<file path="src/rtl/pw_entry.sv">
// Password entry front end: debounces enter/clear, assembles PW_LEN digits leftmost-first.
// Optional inactivity timeout in ENTERING is built when PW_ENTRY_TIMEOUT_EN is defined.
//
// state    | meaning
// IDLE     | no digits held, digit_count = 0
// ENTERING | 0 < digit_count < PW_LEN
// FULL     | digit_count = PW_LEN, entry_done high until ack or clear
module pw_entry #(
    parameter int DIGIT_W         = 4,
    parameter int PW_LEN          = 4,
    parameter int DEBOUNCE_CYCLES = 50000,
    parameter int TIMEOUT_CYCLES  = 500000000
) (
    input  logic                          clk,
    input  logic                          system_reset,
    input  logic [DIGIT_W-1:0]            digit_in,
    input  logic                          enter_btn,
    input  logic                          clear_btn,
    input  logic                          ack,
    output logic [PW_LEN*DIGIT_W-1:0]     pw_digits,
    output logic [$clog2(PW_LEN+1)-1:0]   digit_count,
    output logic                          digit_strobe,
    output logic                          entry_done,
    output logic                          timeout_flag
);

    localparam int CW  = $clog2(PW_LEN + 1);
    localparam int DBW = $clog2(DEBOUNCE_CYCLES + 1);
    localparam logic [DBW-1:0] DB_LAST = DBW'(DEBOUNCE_CYCLES - 1);

    typedef enum logic [1:0] {IDLE, ENTERING, FULL} state_t;

    state_t                        state, state_n;
    logic [PW_LEN*DIGIT_W-1:0]     digits_n;
    logic [CW-1:0]                 count_n;
    logic                          strobe_n;

    logic [1:0]     btn_raw;
    logic [1:0]     sync1, sync2, level, armed, press_ev;
    logic [DBW-1:0] db_cnt [2];
    logic           enter_ev, clear_ev;

    assign btn_raw = {clear_btn, enter_btn};

    // A button is only armed after it has been seen released for a full debounce
    // window, so a button held through reset cannot fire until pressed again.
    always_ff @(posedge clk) begin
        if (system_reset) begin
            sync1     <= '0;
            sync2     <= '0;
            level     <= '0;
            armed     <= '0;
            db_cnt[0] <= '0;
            db_cnt[1] <= '0;
        end else begin
            sync1 <= btn_raw;
            sync2 <= sync1;
            for (int i = 0; i < 2; i++) begin
                if (!armed[i]) begin
                    if (sync2[i]) begin
                        db_cnt[i] <= '0;
                    end else if (db_cnt[i] == DB_LAST) begin
                        armed[i]  <= 1'b1;
                        db_cnt[i] <= '0;
                    end else begin
                        db_cnt[i] <= db_cnt[i] + DBW'(1);
                    end
                end else if (sync2[i] == level[i]) begin
                    db_cnt[i] <= '0;
                end else if (db_cnt[i] == DB_LAST) begin
                    level[i]  <= sync2[i];
                    db_cnt[i] <= '0;
                end else begin
                    db_cnt[i] <= db_cnt[i] + DBW'(1);
                end
            end
        end
    end

    always_comb begin
        press_ev = '0;
        for (int i = 0; i < 2; i++) begin
            press_ev[i] = armed[i] & sync2[i] & ~level[i] & (db_cnt[i] == DB_LAST);
        end
    end

    assign enter_ev = press_ev[0];
    assign clear_ev = press_ev[1];

`ifdef PW_ENTRY_TIMEOUT_EN
    localparam int TW = $clog2(TIMEOUT_CYCLES + 1);
    localparam logic [TW-1:0] TMO_LOAD = TW'(TIMEOUT_CYCLES - 1);

    logic [TW-1:0] tmo_cnt, tmo_n;
    logic          flag_q, flag_n;

    always_ff @(posedge clk) begin
        if (system_reset) begin
            tmo_cnt <= TMO_LOAD;
            flag_q  <= 1'b0;
        end else begin
            tmo_cnt <= tmo_n;
            flag_q  <= flag_n;
        end
    end

    assign timeout_flag = flag_q;
`else
    assign timeout_flag = 1'b0;
`endif

    always_ff @(posedge clk) begin
        if (system_reset) begin
            state        <= IDLE;
            pw_digits    <= '0;
            digit_count  <= '0;
            digit_strobe <= 1'b0;
        end else begin
            state        <= state_n;
            pw_digits    <= digits_n;
            digit_count  <= count_n;
            digit_strobe <= strobe_n;
        end
    end

    // Priority: clear > ack (FULL only) > enter > timeout.
    always_comb begin
        state_n  = state;
        digits_n = pw_digits;
        count_n  = digit_count;
        strobe_n = 1'b0;
`ifdef PW_ENTRY_TIMEOUT_EN
        tmo_n    = tmo_cnt;
        flag_n   = 1'b0;
`endif
        if (clear_ev || (ack && state == FULL)) begin
            state_n  = IDLE;
            digits_n = '0;
            count_n  = '0;
        end else if (enter_ev && state != FULL) begin
            for (int i = 0; i < PW_LEN; i++) begin
                if (digit_count == CW'(i)) begin
                    digits_n[(PW_LEN-1-i)*DIGIT_W +: DIGIT_W] = digit_in;
                end
            end
            count_n  = digit_count + CW'(1);
            strobe_n = 1'b1;
            state_n  = (count_n == CW'(PW_LEN)) ? FULL : ENTERING;
`ifdef PW_ENTRY_TIMEOUT_EN
            tmo_n    = TMO_LOAD;
        end else if (state == ENTERING) begin
            if (tmo_cnt == '0) begin
                state_n  = IDLE;
                digits_n = '0;
                count_n  = '0;
                flag_n   = 1'b1;
            end else begin
                tmo_n = tmo_cnt - TW'(1);
            end
`endif
        end
    end

    assign entry_done = (state == FULL);

endmodule

</file>
<file path="config.mk">
export PLATFORM = asap7
export DESIGN_NAME = pw_entry
export DESIGN_NICKNAME = d
export VERILOG_FILES = /design/src/rtl/pw_entry.sv
export SDC_FILE = /design/constraint.sdc
export NUM_CORES = 1
export LEC_CHECK = 0
export BUFFER_PORTS_ARGS = -buffer_cell BUFx2_ASAP7_75t_R
export CAP_MARGIN = 20
export CORE_UTILIZATION = 30
export CORNER = WC
export CTS_CLUSTER_SIZE = 20
export DETAILED_ROUTE_END_ITERATION = 16
export GPL_TIMING_DRIVEN = 0
export SETUP_SLACK_MARGIN = 50.0
export SLEW_MARGIN = 20
export SYNTH_ARGS = -nofsm -noshare
export SYNTH_HDL_FRONTEND = slang
export SYNTH_SLANG_ARGS = --single-unit
</file>
<file path="constraint.sdc">
# times in ps, capacitances in fF
create_clock -name clk -period 510 [get_ports clk]
set_input_delay 102 -clock clk [delete_from_list [all_inputs] [get_ports clk]]
set_output_delay 102 -clock clk [all_outputs]
set_load 2 [all_outputs]
</file>
; ---- Word-level counts from Yosys, hierarchy flattened
; Memory sizes are Yosys's and may differ from the RTL's.
; Cells that the tools add are included.
[word_totals]
ff_bits = 30
ram_bits = 32
input_bits = 9
mem_count = 1
[classes]
addsub = 3
eq_ne = 10
mux = 70
bitwise = 22
n_reduce_logical = 11
[memory_table]
columns = memory, words, width, rd, rd_clocked_by_memory_dff, wr, line_no
row1 = db_cnt, 2, 16, 2, 0, 2, 40  ; logic [DBW-1:0] db_cnt [2];
[ops]
columns = op, count
row1 = $mux W16, 12
row2 = $mux W1, 57
row3 = $add A16 B1 Y16 const B, 2
row4 = $eq A16 B16 Y1 const B, 2
row5 = $or A1 B1 Y1, 12
row6 = $reduce_and A2 Y1, 4
row7 = $and A1 B1 Y1, 6
row8 = $eq A3 B2 Y1 const B, 2
row9 = $reduce_and A3 Y1, 2
row10 = $not A1 Y1, 4
row11 = $add A3 B1 Y3 const B, 1
row12 = $eq A3 B1 Y1 const B, 1
row13 = $eq A3 B3 Y1 const B, 1
row14 = $logic_not A3 Y1, 1
row15 = $eq A1 B1 Y1, 2
row16 = $eq A2 B2 Y1 const B, 1
row17 = $logic_and A1 B1 Y1, 2
row18 = $mux W2, 1
row19 = $ne A2 B2 Y1 const B, 1
row20 = $reduce_or A2 Y1, 1
row21 = $logic_or A1 B1 Y1, 1

; ---- Depth between registers and ports, before layout
; Gate-level depths: netlist of run 1.
; An unclocked memory read counts as a cell.
[logic_depth]
word_depth = 12
mapped_depth = 8
depth_no_buf = 6

; ---- Least setup slack after synthesis of run 1
; Ideal clock, no wire load.
[synth_path]
kind = flip-flop to flip-flop
startpoint = mem db_cnt[1][0] (netlist bit)
endpoint = reg pw_digits[0]
t_arrival_ps = 503.0
path_slack_ps = -1.2
stages_incl_launch_ff = 8
n_path_buf = 2
path_cell_list = DFFHQNx1 > OR4x1 > OR4x1 > OR5x1 > OA211x2 > BUFx3 > OA211x2 > BUFx3
[synth_rtl]
columns = item, line_no
row1 = from (decl), 40
row2 = to (signal assigned), 120  ; pw_digits <= digits_n;
row3 = to (decl), 20  ; output logic [PW_LEN*DIGIT_W-1:0] pw_digits,

==> impl_metrics.py, run 1 <==
metrics = {
    "power_and_ir_drop": {
        "leakage_nw": 748.5,
        "power_density_mw_per_mm2": 4612,
        "irDropWorstVdd_mv": 1.558,
        "power_mw": 0.2362,
    },
    "synthesis": {
        "synth_nets": 328,
        "ys_seq_area_share_pct": 44.33,
        "synth_top_area_cell": "DFFHQNx1",
        "syn_area_per_cell_sq_um": 0.1278,
        "synthArstFlopShare_pct": 0,
        "netlist_top_cells_count": "62 x DFFHQNx1, 39 x NAND2x1, 37 x INVx1, 28 x AND3x1, 22 x OA211x2",
        "syn_area_sq_um": 40.78,
        "yosys.area_share.adder_pct": 0,
        "synth_comb_area_leader": "simple AND/OR/NAND/NOR gates",
        "synth_ff_type": "DFFHQNx1",
        "ys_warn_count": 1,
        "synthCells": 319,
        "synthSimpleGateAreaFrac_pct": 30.60,
        "synth_compound_area_share_pct": 12.01,
        "synth_cell_type_count": 23,
        "ys_top_cells_by_area": "DFFHQNx1 44%, NAND2x1 8.4%, OA211x2 6.3%",
        "yosysMostFrequentCell": "DFFHQNx1",
        "synth-xor-area-share_pct": 2.753,
        "synth_top_area_share_pct": 44.33,
        "ys_ff_latch": 62,
    },
    "clock_tree": {
        "path_clk_slew_ps": 33,
        "clk_latency_ps": 90,
        "h-tree-depth": 3,
        "cts_tree": "built",
        "clock-sinks": 62,
        "cts_root_buffer": "BUFx4",
        "cts_buffers": 9,
        "cts_buffer_depth": 2,
    },
    "critical_path": {
        "reg2reg_slack_ps": 36,
        "cp_slowest_cell": "DFFHQNx1",
        "reg2reg_from": "db_cnt[1][3]",
        "critical_path_required_ps": 596,
        "startpoint": "db_cnt[1][3]",
        "cp_max_fo": 10,
        "reg2reg_to": "pw_digits[12]",
        "endpoint_kind": "register",
        "cp.arrival_ps": 560,
        "cp-start-kind": "register",
        "path_cells": "OR4x1 > OR4x1 > OR5x1 > OA211x2 > BUFx6f > OA211x2 > BUFx3",
        "rr_worst_depth": 7,
        "slowest_delay_ps": 86,
        "path_class": "reg2reg",
    },
    "hold_path": {
        "whs_endpoint": "sync2[1]",
        "min_from": "system_reset",
        "holdCritPathClass": "in2reg",
        "hold_depth": 2,
    },
    "global_routing": {
        "grt_pass1_wl_mm": 1.146,
        "grt_busiest_layer": "M2",
        "grt_usage_pct": 4.919,
        "grtUsagem4_pct": 1.785,
        "grt_use_m2_pct": 10.97,
        "grt_overflow": 0,
        "grt_pass1_vias": 2636,
        "grt_max_degree": 11,
        "grtUsagem3_pct": 8.860,
    },
    "detailed_routing": {
        "route.vias.total": 2823,
        "drc": 0,
        "firstDrtPassIters": 3,
        "drt_wl_total_microns": 709,
        "drt_iter0_markers": 44,
        "via_per_inst": 5.918,
        "wl_per_cell_microns": 1.486,
        "detail-route-antenna-nets": 0,
    },
    "flow_run": {
        "cap_violations": 0,
    },
    "floorplanning": {
        "die_area_sq_um": 186.6,
        "die_h_microns": 13.66,
        "rows": 42,
        "die_w_microns": 13.66,
        "coreArea_sq_um": 131.7,
        "start_util_pct": 30.97,
        "io-pin-count": 31,
    },
    "sta": {
        "post-route-period-util_pct": 92.90,
        "worst_slew_pin_slew_ps": 85.27,
        "clock.fmax_ghz": 2.111,
        "relSlewSlack_pct": 73.35,
        "grt_setup_unrepaired": "yes",
        "min_period_ps": 473.8,
        "finalHoldViolations": 0,
        "report.final.slew_viol_count": 0,
        "clock_skew_ps": 6.720,
        "setup_viol": 0,
    },
    "status": {
        "status": "finished clean",
    },
    "final_layout": {
        "syn_to_final_growth_pct": 25.60,
        "fill_cells": 653,
        "seq_area_sq_um": 18.08,
        "final_area_sq_um": 51.22,
        "fin_util_pct": 38.90,
        "fin_nets": 398,
        "multi_input_area_sq_um": 18.97,
        "antenna_cells": 0,
        "fin_cells": 477,
        "layout-drive-gt1-share_pct": 41.73,
    },
    "placement": {
        "io_buffers": 29,
        "hpwl_microns": 495.9,
        "postPlaceCellArea_sq_um": 45.94,
        "dp_cells": 432,
        "gp_congestion": 0.5244,
    },
}
## logic make-up (layout without fill, tap and decap cells)
logic type,after synthesis,count (layout)
buffers and inverters,68,142
DFF,62,62
AOI/OAI and AO/OA,46,46
and+or+nand+nor,135,135
other,1,1
xor gates and xnor gates,7,7
## placed cells by master (no fill, tap or decap), drive strengths merged, types with 5 or more instances in the layout
master  instances
OR5             9
AO21           13
NAND2          39
INV            37
OR4            10
AND3           28
OR2             9
OR3            14
OA211          22
BUF           105
DFFHQN         62
NOR2            5
AND2           14
OA21            6
## what timing repair did
action / CTS / global route
hold buffers: 0 / 0
gates resized for setup: 6 / 5
pin swaps: 8 / 9
setup buffers: 20 / 10
setup endpoints to repair: 40 / 40
## how the worst max path moves through the flow
| stage | slack [ps] | to | cells past startpoint |
|---|---|---|---|
| after floorplan | 12 | pw_digits[13] | 7 |
| after global placement | -12 | pw_digits[13] | 7 |
| after detailed placement | -16 | state[0] | 7 |
| after CTS | 18 | pw_digits[12] | 7 |
| after global routing | 24 | pw_digits[12] | 7 |
| final | 36 | pw_digits[12] | 7 |
## report_power, final
group          total (mW)  switching [mW]  internal [mW]
Clock               0.109          0.0402         0.0689
Combinational      0.0117         0.00502        0.00612
Sequential          0.115        0.000836          0.114
## area by class of cell
cell class,count,share of cell area (%)
Multi-Input combinational cell,188,37.03
Sequential cell,62,35.30
Timing Repair Buffer,59,8.995
Buffer,31,6.149
Tap cell,84,4.782
Clock buffer,15,4.498
Inverter,37,3.160
Tie cell,1,0.08540
## flip-flops by register name (all words and copies together), names as in the netlist
register      cells
armed             2
state             2
sync1             2
pw_digits        16
db_cnt           32
sync2             2
digit_count       3
level             2
digit_strobe      1
## critical path: cells and delay by family (launching register included)
kind	cells	cell delay, ps
AOI/OAI and AO/OA	2	119
buffers and inverters	2	65
DFF	1	86
and+or+nand+nor	3	199
## routing by layer
metal	routed length (microns)	vias to the layer above	part of all wire (%)
M7	0	-	0
M6	0	0	0
M5	27	0	3.8
M4	43	25	6.1
M3	325	101	46
M2	313	1496	44
M1	-	1201	-
## metrics by stage
stage / setup slack (ps) / TNS [ps] / hold slack, ps
finish: 36.22 / 0 / 32.80
global route: 23.63 / 0 / 25.67
CTS: 17.55 / 0 / 29.99
detailed placement: -15.66 / -217.1 / 71.89
global placement: -12.19 / -167.1 / 71.59
floorplan: 11.94 / 0 / 70.20
(Power assumes the default switching activity.)
==> run 2, diff against run 1 <==
- MAX_ROUTING_LAYER: unset -> M5
==> run 2 against run 1 <==
Compared with the run above:
- global-route usage increased by 1.5 points
- via count decreased by 0.99%
- critical endpoint unchanged
- sequential share of layout area unchanged
- largest power group unchanged
- clock skew decreased by 0.39 ps
- routed wire length decreased by 0.99%
- fmax about the same
- highest routed layer unchanged
- die area unchanged
- clock power about the same
- hold slack about the same
- largest cell class unchanged
==> impl_metrics.py, run 2 (synthesis results as in run 1) <==
metrics = {
    "status": {
        "status": "finished clean",
    },
    "clock_tree": {
        "clk_latency_ps": 89,
        "cts_root_buffer": "BUFx4",
        "cts_buffer_depth": 2,
        "path_clk_slew_ps": 33,
        "clock-sinks": 62,
        "h-tree-depth": 3,
        "cts_buffers": 9,
        "cts_tree": "built",
    },
    "final_layout": {
        "final_common_cell": "DFFHQNx1",
        "fin_nets": 398,
        "layout_common_cells": "62 x DFFHQNx1, 61 x BUFx2, 39 x NAND2x1",
        "reg_top3": "db_cnt: 32 flops, pw_digits: 16 flops, digit_count: 3 flops",
        "largest_reg_flops": 32,
        "max_flop_register": "db_cnt",
        "syn_to_final_growth_pct": 25.60,
        "layout-drive-gt1-share_pct": 41.73,
        "fin_util_pct": 38.90,
        "antenna_cells": 0,
    },
    "sta": {
        "setup_ws_ps": 36.67,
        "relSlewSlack_pct": 73.30,
        "finalSetupTns_ps": 0,
        "clock_skew_ps": 6.335,
        "worst_slew_pin_slew_ps": 85.44,
        "min_period_ps": 473.3,
        "finalHoldViolations": 0,
        "setup_viol": 0,
        "report.final.slew_viol_count": 0,
        "grt_setup_unrepaired": "yes",
        "clock.fmax_ghz": 2.113,
        "post-route-period-util_pct": 92.81,
    },
    "power_and_ir_drop": {
        "leakage_nw": 748.5,
        "power_density_mw_per_mm2": 4609,
        "irDropWorstVdd_mv": 1.559,
    },
    "hold_path": {
        "holdCritPathClass": "in2reg",
    },
    "floorplanning": {
        "start_util_pct": 30.97,
        "die_w_microns": 13.66,
        "die_area_sq_um": 186.6,
        "io-pin-count": 31,
        "die_h_microns": 13.66,
        "coreArea_sq_um": 131.7,
        "rows": 42,
    },
    "global_routing": {
        "grt_overflow": 0,
        "grt_max_degree": 11,
        "grt_pass1_vias": 2624,
        "grt_usage_pct": 6.403,
        "grt_pass1_wl_mm": 1.147,
    },
    "critical_path": {
        "endpoint_kind": "register",
        "path_class": "reg2reg",
        "cp.arrival_ps": 560,
        "cp_max_fo": 10,
        "critical_path_required_ps": 596,
        "reg2reg_slack_ps": 37,
        "cp-start-kind": "register",
    },
    "detailed_routing": {
        "drt_wl_total_microns": 702,
        "via_per_inst": 5.860,
        "wl_per_cell_microns": 1.472,
        "drc": 0,
        "route.vias.total": 2795,
        "firstDrtPassIters": 3,
        "drt_iter0_markers": 43,
        "detail-route-antenna-nets": 0,
    },
    "placement": {
        "io_buffers": 29,
        "gp_congestion": 0.5730,
        "hpwl_microns": 495.9,
        "pre_cts_slack_ps": -15.71,
    },
    "flow_run": {
        "cap_violations": 0,
    },
}
run 2: cell counts in the layout (fill, tap and decap cells not counted):
Identical to the previous run, type by type.
run 2: stage by stage:
step	std cells	instance area, sq um	power [mW]	hold slack, ps
2_1_floorplan	319	41.38	0.1270	70.20
3_3_place_gp	432	45.94	0.1292	71.60
3_5_place_dp	432	45.94	0.1292	71.89
4_1_cts	467	50.01	0.2372	29.97
5_1_grt	477	51.22	0.2428	25.70
6_report	477	51.22	0.2361	32.77
run 2: metal layers:
metal / track usage (%) / routed length (microns)
M2: 10.89 / 314
M3: 8.877 / 318
M4: 1.872 / 42
M5: 2.660 / 26
M6: - / 0
M7: - / 0
run 2: where the power goes:
group | leakage [nW] | total [mW] | internal (mW) | switching, mW
Combinational | 547 | 0.0117 | 0.00612 | 0.00501
Clock | 43.6 | 0.109 | 0.0689 | 0.0401
Sequential | 158 | 0.115 | 0.114 | 0.000835
Total | 749 | 0.236 | 0.189 | 0.0459
run 2: area by class of cell:
cell class	instances	area, sq um
fill	653	80.44
timing repair buffer	59	4.607
inverter	37	1.618
buffer	31	3.149
multi-input combinational	188	18.97
sequential	62	18.08
tap	84	2.449
clock buffer	15	2.304
tie	1	0.04374
run 2: path summary, 6_finish.rpt:
kind                startpoint  cells past startpoint       endpoint
setup / recovery  db_cnt[1][3]                      7  pw_digits[12]
hold / removal    system_reset                      2       sync2[1]
setup reg to reg  db_cnt[1][3]                      7  pw_digits[12]
hold reg to reg       sync1[1]                      1       sync2[1]
run 2: critical path, cell delays in order (launching register included):
cell	delay [ps]
DFFHQNx1	85
OR4x1	73
OR4x1	55
OR5x1	71
OA211x2	66
BUFx6f	36
OA211x2	53
BUFx3	28
run 2: timing repair:
action	CTS	global route
pin swaps	8	9
resized for setup	6	5
setup endpoints to repair	40	40
setup buffers	20	10
hold buffers	0	0
